File: src/rtl/threshold_sequencer_if.sv
// Stage handshake and image-address bundle between the sequencer (master)
// and the box-filter / threshold stages (slave).
interface threshold_sequencer_if #(
  parameter int unsigned WIDTH_BITS  = 8,
  parameter int unsigned HEIGHT_BITS = 8
);
  logic                   oFilterStart;
  logic                   iFilterDone;
  logic                   oThreshStart;
  logic                   iThreshDone;
  logic [WIDTH_BITS-1:0]  iFilterCol;
  logic [HEIGHT_BITS-1:0] iFilterRow;
  logic [WIDTH_BITS-1:0]  iThreshCol;
  logic [HEIGHT_BITS-1:0] iThreshRow;
  logic [WIDTH_BITS-1:0]  oImageCol;
  logic [HEIGHT_BITS-1:0] oImageRow;

  modport master (
    output oFilterStart, oThreshStart, oImageCol, oImageRow,
    input  iFilterDone, iThreshDone, iFilterCol, iFilterRow, iThreshCol, iThreshRow
  );

  modport slave (
    input  oFilterStart, oThreshStart, oImageCol, oImageRow,
    output iFilterDone, iThreshDone, iFilterCol, iFilterRow, iThreshCol, iThreshRow
  );
endinterface

File: src/rtl/threshold_sequencer.sv
// Frame sequencer for the adaptive-thresholding pipeline: start/continuous
// control, per-stage watchdog, frame/cycle statistics and ROM address mux.
module threshold_sequencer #(
  parameter int unsigned WIDTH_BITS   = 8,
  parameter int unsigned HEIGHT_BITS  = 8,
  parameter int unsigned C_BITS       = 5,
  parameter int unsigned TIMEOUT_BITS = 20,
  parameter int unsigned CYC_BITS     = 24
) (
  input  logic                    clock,
  input  logic                    reset,
  threshold_sequencer_if.master   stage,
  input  logic                    iStart,
  input  logic                    iContinuous,
  input  logic [C_BITS-1:0]       iC,
  input  logic                    iInvert,
  output logic [C_BITS-1:0]       oC,
  output logic                    oInvert,
  output logic [2:0]              oState,
  output logic                    oBusy,
  output logic                    oDone,
  output logic                    oError,
  output logic [7:0]              oFrameCount,
  output logic [CYC_BITS-1:0]     oLastCycles,
  output logic [9:0]              LEDR
);

  typedef enum logic [2:0] {
    ST_IDLE   = 3'd0,
    ST_FILTER = 3'd1,
    ST_THRESH = 3'd2,
    ST_DONE   = 3'd3,
    ST_ERROR  = 3'd4
  } state_e;

  localparam logic [TIMEOUT_BITS-1:0] WD_MAX  = '1;
  localparam logic [CYC_BITS-1:0]     CYC_MAX = '1;

  state_e                  state_q, state_d;
  logic [C_BITS-1:0]       c_q, c_d;
  logic                    invert_q, invert_d;
  logic [TIMEOUT_BITS-1:0] wd_q, wd_d;
  logic [CYC_BITS-1:0]     cyc_q, cyc_d;
  logic [7:0]              frame_q, frame_d;
  logic [CYC_BITS-1:0]     last_q, last_d;
  logic                    filter_start_q, filter_start_d;
  logic                    thresh_start_q, thresh_start_d;
  logic                    done_q, done_d;
  logic                    busy_q, busy_d;
  logic                    error_q, error_d;
  logic [9:0]              ledr_q, ledr_d;

  logic                    start_frame;
  logic [CYC_BITS-1:0]     cyc_inc;
  logic [4:0]              led_state;
  logic [WIDTH_BITS-1:0]   image_col_c;
  logic [HEIGHT_BITS-1:0]  image_row_c;

  // Next-state and registered-output computation.
  always_comb begin
    state_d        = state_q;
    c_d            = c_q;
    invert_d       = invert_q;
    wd_d           = wd_q;
    cyc_d          = cyc_q;
    frame_d        = frame_q;
    last_d         = last_q;
    filter_start_d = 1'b0;
    thresh_start_d = 1'b0;
    done_d         = 1'b0;
    start_frame    = 1'b0;
    led_state      = 5'b00001;
    cyc_inc        = (cyc_q == CYC_MAX) ? cyc_q : cyc_q + CYC_BITS'(1);

    case (state_q)
      ST_IDLE: begin
        if (iStart) start_frame = 1'b1;
      end
      ST_FILTER: begin
        if (stage.iFilterDone) begin
          state_d        = ST_THRESH;
          thresh_start_d = 1'b1;
          wd_d           = '0;
          cyc_d          = cyc_inc;
        end else if (wd_q == WD_MAX) begin
          state_d = ST_ERROR;
        end else begin
          wd_d  = wd_q + TIMEOUT_BITS'(1);
          cyc_d = cyc_inc;
        end
      end
      ST_THRESH: begin
        // Done takes priority over a timeout landing in the same cycle.
        if (stage.iThreshDone) begin
          state_d = ST_DONE;
          done_d  = 1'b1;
          frame_d = frame_q + 8'd1;
          last_d  = cyc_inc;
          cyc_d   = cyc_inc;
        end else if (wd_q == WD_MAX) begin
          state_d = ST_ERROR;
        end else begin
          wd_d  = wd_q + TIMEOUT_BITS'(1);
          cyc_d = cyc_inc;
        end
      end
      ST_DONE: begin
        if (iContinuous) start_frame = 1'b1;
        else             state_d     = ST_IDLE;
      end
      ST_ERROR: begin
        if (iStart) state_d = ST_IDLE;
      end
      default: state_d = ST_IDLE;
    endcase

    // Common frame-entry actions from IDLE and from DONE in continuous mode.
    if (start_frame) begin
      state_d        = ST_FILTER;
      filter_start_d = 1'b1;
      c_d            = iC;
      invert_d       = iInvert;
      wd_d           = '0;
      cyc_d          = '0;
    end

    case (state_d)
      ST_IDLE:   led_state = 5'b00001;
      ST_FILTER: led_state = 5'b00010;
      ST_THRESH: led_state = 5'b00100;
      ST_DONE:   led_state = 5'b01000;
      ST_ERROR:  led_state = 5'b10000;
      default:   led_state = 5'b00001;
    endcase

    busy_d  = (state_d == ST_FILTER) || (state_d == ST_THRESH);
    error_d = (state_d == ST_ERROR);
    ledr_d  = {5'(c_d), led_state};
  end

  always_ff @(posedge clock) begin
    if (reset) begin
      state_q        <= ST_IDLE;
      c_q            <= '0;
      invert_q       <= 1'b0;
      wd_q           <= '0;
      cyc_q          <= '0;
      frame_q        <= '0;
      last_q         <= '0;
      filter_start_q <= 1'b0;
      thresh_start_q <= 1'b0;
      done_q         <= 1'b0;
      busy_q         <= 1'b0;
      error_q        <= 1'b0;
      ledr_q         <= 10'b00000_00001;
    end else begin
      state_q        <= state_d;
      c_q            <= c_d;
      invert_q       <= invert_d;
      wd_q           <= wd_d;
      cyc_q          <= cyc_d;
      frame_q        <= frame_d;
      last_q         <= last_d;
      filter_start_q <= filter_start_d;
      thresh_start_q <= thresh_start_d;
      done_q         <= done_d;
      busy_q         <= busy_d;
      error_q        <= error_d;
      ledr_q         <= ledr_d;
    end
  end

  // Shared image ROM address: threshold stage owns it only while in THRESH.
  always_comb begin
    image_col_c = stage.iFilterCol;
    image_row_c = stage.iFilterRow;
    if (state_q == ST_THRESH) begin
      image_col_c = stage.iThreshCol;
      image_row_c = stage.iThreshRow;
    end
  end

  assign stage.oImageCol    = image_col_c;
  assign stage.oImageRow    = image_row_c;
  assign stage.oFilterStart = filter_start_q;
  assign stage.oThreshStart = thresh_start_q;

  assign oC          = c_q;
  assign oInvert     = invert_q;
  assign oState      = state_q;
  assign oBusy       = busy_q;
  assign oDone       = done_q;
  assign oError      = error_q;
  assign oFrameCount = frame_q;
  assign oLastCycles = last_q;
  assign LEDR        = ledr_q;

endmodule

File: src/flat_wrapper.sv
// flat-port wrapper written by rule: the top's interface ports become plain ports
module threshold_sequencer_flat 
#(
  parameter int unsigned WIDTH_BITS   = 8,
  parameter int unsigned HEIGHT_BITS  = 8,
  parameter int unsigned C_BITS       = 5,
  parameter int unsigned TIMEOUT_BITS = 20,
  parameter int unsigned CYC_BITS     = 24
)
  (clock, reset, iStart, iContinuous, iC, iInvert, oC, oInvert, oState, oBusy, oDone, oError, oFrameCount, oLastCycles, LEDR, stage_oFilterStart, stage_oThreshStart, stage_oImageCol, stage_oImageRow, stage_iFilterDone, stage_iThreshDone, stage_iFilterCol, stage_iFilterRow, stage_iThreshCol, stage_iThreshRow);
  threshold_sequencer_if #(.WIDTH_BITS(WIDTH_BITS), .HEIGHT_BITS(HEIGHT_BITS)) stage_i ();
  input  logic clock;
  input  logic reset;
  input  logic iStart;
  input  logic iContinuous;
  input  logic [C_BITS-1:0] iC;
  input  logic iInvert;
  output logic [C_BITS-1:0] oC;
  output logic oInvert;
  output logic [2:0] oState;
  output logic oBusy;
  output logic oDone;
  output logic oError;
  output logic [7:0] oFrameCount;
  output logic [CYC_BITS-1:0] oLastCycles;
  output logic [9:0] LEDR;
  output wire logic [$bits(stage_i.oFilterStart)-1:0] stage_oFilterStart;
  output wire logic [$bits(stage_i.oThreshStart)-1:0] stage_oThreshStart;
  output wire logic [$bits(stage_i.oImageCol)-1:0] stage_oImageCol;
  output wire logic [$bits(stage_i.oImageRow)-1:0] stage_oImageRow;
  input wire logic [$bits(stage_i.iFilterDone)-1:0] stage_iFilterDone;
  input wire logic [$bits(stage_i.iThreshDone)-1:0] stage_iThreshDone;
  input wire logic [$bits(stage_i.iFilterCol)-1:0] stage_iFilterCol;
  input wire logic [$bits(stage_i.iFilterRow)-1:0] stage_iFilterRow;
  input wire logic [$bits(stage_i.iThreshCol)-1:0] stage_iThreshCol;
  input wire logic [$bits(stage_i.iThreshRow)-1:0] stage_iThreshRow;
  assign stage_oFilterStart = stage_i.oFilterStart;
  assign stage_oThreshStart = stage_i.oThreshStart;
  assign stage_oImageCol = stage_i.oImageCol;
  assign stage_oImageRow = stage_i.oImageRow;
  assign stage_i.iFilterDone = stage_iFilterDone;
  assign stage_i.iThreshDone = stage_iThreshDone;
  assign stage_i.iFilterCol = stage_iFilterCol;
  assign stage_i.iFilterRow = stage_iFilterRow;
  assign stage_i.iThreshCol = stage_iThreshCol;
  assign stage_i.iThreshRow = stage_iThreshRow;
  threshold_sequencer #(.WIDTH_BITS(WIDTH_BITS), .HEIGHT_BITS(HEIGHT_BITS), .C_BITS(C_BITS), .TIMEOUT_BITS(TIMEOUT_BITS), .CYC_BITS(CYC_BITS)) u_core (.clock(clock), .reset(reset), .stage(stage_i), .iStart(iStart), .iContinuous(iContinuous), .iC(iC), .iInvert(iInvert), .oC(oC), .oInvert(oInvert), .oState(oState), .oBusy(oBusy), .oDone(oDone), .oError(oError), .oFrameCount(oFrameCount), .oLastCycles(oLastCycles), .LEDR(LEDR));
endmodule
File: config.mk
export PLATFORM = ihp-sg13g2
export DESIGN_NAME = threshold_sequencer_flat
export DESIGN_NICKNAME = d
export VERILOG_FILES = /design/src/rtl/threshold_sequencer_if.sv /design/src/rtl/threshold_sequencer.sv /design/src/flat_wrapper.sv
export SDC_FILE = /design/constraint.sdc
export NUM_CORES = 1
export LEC_CHECK = 0
export ABC_AREA = 1
export BUFFER_PORTS_ARGS = -buffer_cell sg13g2_buf_1
export CORE_ASPECT_RATIO = 1.75
export CORE_MARGIN = 35
export CORE_UTILIZATION = 45
export DETAILED_ROUTE_END_ITERATION = 8
export GPL_TIMING_DRIVEN = 0
export PLACE_DENSITY = 0.68
export RECOVER_POWER = 50
export SETUP_SLACK_MARGIN = 0.02
export SKIP_LAST_GASP = 1
export SYNTH_ARGS = -nofsm -noshare
export SYNTH_HDL_FRONTEND = slang
export SYNTH_SLANG_ARGS = --single-unit
File: constraint.sdc
create_clock -name clock -period 2.69 [get_ports clock]
set_input_delay 0 -clock clock [delete_from_list [all_inputs] [get_ports clock]]
set_output_delay 0 -clock clock [all_outputs]
set_load 0.02 [all_outputs]
==> impl_metrics.yaml, run 1 <==
run_status:
  status: "complete, but fails checks"
  violations: "fanout limit, setup timing"
global_routing:
  grt_pass1_wl_um: 32100
  antenna_found_initial: 0
  grt_overflow: 0
  grtUsageTotal_pct: 6.31
  grt_pass1_vias: 4496
  grt_max_degree: 17
sta:
  setup_violations: 3
  tightest_slew_ns: 0.246
  hold_viol: 0
  finalSetupTns_ns: -0.276
  final.setup.worst_slack_ns: -0.113
  drv_slew: 0
  rsz0062_at_grt: "yes"
  max_slew_margin_pct: 90.2
  clock.fmax_mhz: 357
  drv_fanout: 1
  fin_crit_ns: 2.80
  finalCritPeriodShare_pct: 104
  clock_skew_ns: 0.00627
synthesis:
  synth.cell_area_sq_um: 9190
  yosys-top-cells-area: "dfrbpq_1 50%, o21ai_1 7.3%, nor2_2 6.5%, nand2_1 5.7%, nor2_1 5.1%"
  synth_top_area_share_pct: 50.1
  ys.flop_type: "dfrbpq_1"
  postSynthRegisterBits: 94
  netlist_instances: 598
  ys_seq_area_share_pct: 50.1
  yosys_warnings: 1
  ys_types: 27
  yosysTopAreaCell: "dfrbpq_1"
  synth_area_per_cell_sq_um: 15.4
layout:
  final_util_pct: 60.6
  layout_commonest_cell: "buf_1"
  drive_gt1_share_pct: 13.9
  final_nets: 944
  diodes: 0
  area_growth_pct: 31.8
  final_cell_mix: "200 x buf_1, 94 x tiehi, 93 x dfrbpq_1"
worst_setup_path:
  start_kind: "register"
  cp_max_fo: 4
  ff2ff_setup_slack_ns: -0.11
  crit_arrival_ns: 2.96
  worst_path_largest_cell_delay_ns: 0.21
  required_ns: 2.85
  critPathTopFamily: "buffers and inverters"
  timing_worst_setup_path_type: "reg -> reg"
  cpMaxStageDelayCell: "dfrbpq_1"
  r2r_cells: 28
  cp.buffers_inverters: 18
  r2r-start: "u_core.wd_q[1]"
  cp-end-kind: "register"
  path_depth: 28
  crit_path_frequent_cell: "buf_1"
  rr_endpoint: "u_core.wd_q[13]"
detailed_routing:
  drtPass1Iterations: 4
  routed-via-count: 4746
  route.detailed.drc: 0
  drt-total-wl_um: 22200
  routedWlPerCell_um: 24.7
  vias_per_cell: 5.27
  postRouteAntennaNets: 0
  drtIter0Drc: 308
placed_design:
  gp_congestion: 0.544
  hpwl_um: 17700
  port_buffers: 114
worst_hold_path:
  whs_path_depth: 5
  hold_end: "u_core.LEDR[4]"
  worstHoldStart: "iStart"
  min_path_type: "in -> reg"
cts:
  clk_path_buf_depth: 2
  cts_tree: "built"
  cts_num_sinks: 94
  clk_latency_ns: 0.29
  cts-root-buf: "buf_8"
  htreeDepth: 4
  clk_pin_slew_ns: 0.03
  cts_buffers: 17
power_and_ir_drop:
  swShare_pct: 19.6
  pwr-share-clk_pct: 34.4
  p_switching_uw: 745
  seq_power_share_pct: 53.5
  worst_ir_drop_vdd_v: 0.00541
  power_leakage_nw: 553
  p_comb_share_pct: 12.1
  pwr_density_cell_nw_per_um2: 314
  internal-power_mw: 3.06
die:
  die_height_um: 259
  start_util_pct: 46.0
  rows: 49
  ioPinCount: 116
  n_tap_cell: 0
  die_width_um: 178
  fp.dieArea_sq_um: 46100
  core-area_sq_um: 20000
run:
  cap_violations: 0
[repair_timing]
item	in CTS	in global routing
setup buffers	7	33
hold buffers	8	0
pin swaps	8	10
hold endpoints to repair	12	0
resized for setup	2	10
endpoints found under the setup margin	36	60
[cell usage after synthesis, types with 6 or more instances]
cell type / count
mux2_1: 16
o21ai_1: 74
nand3_1: 10
nor3_1: 11
dfrbpq_1: 94
nand2_1: 72
nand4_1: 7
buf_2: 6
nand2_2: 22
nand2b_1: 7
a21oi_1: 35
nor2_2: 55
inv_1: 55
xnor2_1: 16
buf_1: 26
nor3_2: 8
nor2_1: 64
[per-stage QoR]
step	worst slack (ns)	power, mW	instance area, sq um	hold WS, ns	instances
floorplan	0.525	2.34	9870	0.0977	691
global placement	0.0637	2.46	10700	0.168	805
detailed placement	-0.206	2.50	10900	0.168	832
CTS	0.0406	3.82	11800	0.0230	866
global route	-0.286	3.93	12100	0.0542	900
finish	-0.113	3.80	12100	0.0302	900
[worst min-delay path: cells and delay by family]
family | cells | cell delay, ns
and+or+nand+nor | 3 | 0.19
buffers and inverters | 2 | 0.09
[sequential cells by signal, indices dropped and copies added (netlist names)]
signal and flops:
u_core.stage.oThreshStart 1, u_core.stage.oFilterStart 1, u_core.wd_q 20, u_core.oInvert 1, u_core.oLastCycles 24, u_core.oFrameCount 8
u_core.LEDR 9, u_core.oDone 1, u_core.oBusy 1, u_core.oC 1, u_core.oState 3, u_core.cyc_q 24
[layout make-up]
class                           count  area, sq um
Fill cell                        1090         7880
Sequential cell                    94         4610
Multi-Input combinational cell    411         3960
Timing Repair Buffer              190         1480
Clock buffer                       17          749
Tie cell                           94          682
Buffer                             36          318
Inverter                           56          307
Clock inverter                      2         10.9
[worst max-delay path by stage]
stage	slack, ns	from	end
finish	-0.11	u_core.wd_q[1]	u_core.wd_q[13]
global route	-0.29	u_core.wd_q[1]	u_core.wd_q[13]
CTS	0.04	u_core.cyc_q[0]	u_core.cyc_q[6]
detailed placement	-0.21	u_core.cyc_q[0]	u_core.cyc_q[2]
global placement	0.06	u_core.cyc_q[0]	u_core.oLastCycles[1]
floorplan	0.53	u_core.cyc_q[0]	u_core.cyc_q[17]
[per-layer routing]
metal	routed length, um	part of all wire (%)	vias up	GRT usage, %
Metal4	913	4.1	0	0
Metal2	13800	62	2113	18.7
Metal3	7480	34	134	7.80
Metal5	0	0	-	0
Metal1	-	-	2499	-
[power by group through the flow]
stage / Clock, mW / Combinational (mW) / Sequential (mW)
floorplan: 0 / 0.277 / 2.07
global placement: 0 / 0.417 / 2.05
detailed placement: 0 / 0.448 / 2.05
CTS: 1.33 / 0.460 / 2.03
global route: 1.38 / 0.510 / 2.04
finish: 1.31 / 0.462 / 2.03
[cell families after synthesis]
kind of cell,synth area share [%]
buffers and inverters,6.81
xor gates and xnor gates,3.16
and+or+nand+nor,25.8
muxes,3.16
other,0.0789
DFF,50.1
AOI/OAI and AO/OA,10.9
Note: power is estimated with default switching activity, not from simulation.
==> run 2, diff against run 1 <==
Settings changed: MAX_ROUTING_LAYER set to Metal4.
==> run 2 against run 1 <==
Compared with the run above:
- the flow still finishes with violations (fanout limit, setup timing)
- fmax decreased by 0.66%
- sequential share of layout area about the same
- first-iteration DRC count increased by 5.2%
- critical path depth increased by 1
- design area decreased by 0.10%
- total power decreased by 0.18%
- critical path type unchanged
- final cell count unchanged
- core utilization decreased by 0.063 points
==> impl_metrics.yaml, run 2 (same netlist as run 1, synthesis figures left out) <==
die:
  die_height_um: 259
  rows: 49
  n_tap_cell: 0
  fp.dieArea_sq_um: 46100
  ioPinCount: 116
  core-area_sq_um: 20000
  die_width_um: 178
  start_util_pct: 46.0
sta:
  rsz0062_at_grt: "yes"
  setup_violations: 3
  finalCritPeriodShare_pct: 105
  fin_crit_ns: 2.82
  drv_slew: 0
  final.setup.worst_slack_ns: -0.132
  hold_viol: 0
  tightest_slew_ns: 0.248
  max_slew_margin_pct: 90.1
  drv_fanout: 1
  finalSetupTns_ns: -0.291
  clock_skew_ns: 0.00657
  clock.fmax_mhz: 354
worst_setup_path:
  start_kind: "register"
  crit_path_frequent_cell: "buf_1"
  cp-end-kind: "register"
  timing_worst_setup_path_type: "reg -> reg"
  r2r-start: "u_core.wd_q[1]"
  crit_arrival_ns: 2.98
  critPathLaunch: "u_core.wd_q[1]"
  r2r_cells: 29
  cpMaxStageDelayCell: "dfrbpq_1"
  worst_path_largest_cell_delay_ns: 0.21
  cp_max_fo: 4
  required_ns: 2.85
worst_hold_path:
  worstHoldStart: "iStart"
  min_path_type: "in -> reg"
  whs_path_depth: 5
run_status:
  violations: "fanout limit, setup timing"
  status: "complete, but fails checks"
layout:
  final_util_pct: 60.5
  drive_gt1_share_pct: 13.8
  multi_input_area_sq_um: 3960
  final_cell_mix: "201 x buf_1, 94 x tiehi, 93 x dfrbpq_1"
  final_nets: 944
  diodes: 0
  fin_area_sq_um: 12100
  nFillCells: 1092
  layout_commonest_cell: "buf_1"
  area_growth_pct: 31.7
  seq_area_sq_um: 4610
placed_design:
  hpwl_um: 17700
  place_area_sq_um: 10900
  gp_congestion: 0.677
  dp_worst_setup_slack_ns: -0.206
  port_buffers: 114
power_and_ir_drop:
  power_leakage_nw: 554
  seq_power_share_pct: 53.6
  p_comb_share_pct: 12.0
  swShare_pct: 19.6
  internal-power_mw: 3.05
  pwr-share-clk_pct: 34.4
  worst_ir_drop_vdd_v: 0.00543
  pwr_density_cell_nw_per_um2: 314
  p_switching_uw: 742
  power_mw: 3.80
detailed_routing:
  drt-total-wl_um: 22100
  routed-via-count: 4698
  postRouteAntennaNets: 0
  drtIter0Drc: 324
  routedWlPerCell_um: 24.6
  vias_per_cell: 5.22
  drtPass1Iterations: 4
  route.detailed.drc: 0
cts:
  cts_tree: "built"
  clk_path_buf_depth: 2
  clk_pin_slew_ns: 0.03
  cts_num_sinks: 94
  cts_buffers: 17
  cts-root-buf: "buf_8"
  clk_latency_ns: 0.29
  htreeDepth: 4
global_routing:
  grt_pass1_wl_um: 32200
  grt_max_degree: 17
  grt_pass1_vias: 4482
  grtUsageTotal_pct: 8.72
  grt_overflow: 0
  antenna_found_initial: 0
run:
  cap_violations: 0
run 2: area by class of cell:
type                    count  share of cell area, %
clock inverters             2                 0.0899
repair buffers            190                   12.2
tie cells                  94                   5.63
multi-input cells         411                   32.7
plain buffers              36                   2.62
clock buffers              17                   6.19
inverters                  56                   2.53
flip-flops and latches     94                   38.0
run 2: what timing repair did:
| action | in CTS | in global routing |
|---|---|---|
| endpoints found under the hold margin | 12 | 0 |
| setup buffers | 7 | 33 |
| pin swaps | 8 | 10 |
| endpoints found under the setup margin | 36 | 59 |
| resized for setup | 2 | 6 |
| hold buffers | 8 | 0 |
run 2: stage by stage:
stage          hold slack [ns]  std cells
6_report                0.0329        900
5_1_grt                 0.0604        900
4_1_cts                 0.0230        866
3_5_place_dp             0.168        832
3_3_place_gp             0.168        805
2_1_floorplan           0.0977        691
run 2: routing by layer:
layer / routed length, um / vias up / share of wire (%) / track usage (%)
Metal4: 1210 / 0 / 5.5 / 0
Metal1: - / 2495 / - / -
Metal2: 13500 / 2073 / 61 / 18.7
Metal3: 7450 / 130 / 34 / 7.70
Metal5: 0 / - / 0 / -
run 2: power by group through the flow:
stage / Combinational [mW] / Sequential [mW] / Clock, mW
6_report: 0.456 / 2.03 / 1.31
4_1_cts: 0.460 / 2.03 / 1.33
2_1_floorplan: 0.277 / 2.07 / 0
3_3_place_gp: 0.417 / 2.05 / 0
5_1_grt: 0.506 / 2.04 / 1.38
3_5_place_dp: 0.448 / 2.05 / 0
run 2: critical path: cells and delay by family, from the launching register on:
family	cells	cell delay, ns
flip-flops	1	0.21
buffers and inverters	19	1.47
AO/OA/AOI/OAI	2	0.16
AND/OR/NAND/NOR	8	0.85
run 2: final timing paths:
kind | endpoint | slack, ns
worst min-delay path | u_core.LEDR[4] | 0.03
worst min register to register | u_core.LEDR[6] | 0.31
worst max register to register | u_core.wd_q[13] | -0.13
worst max-delay path | u_core.wd_q[13] | -0.13
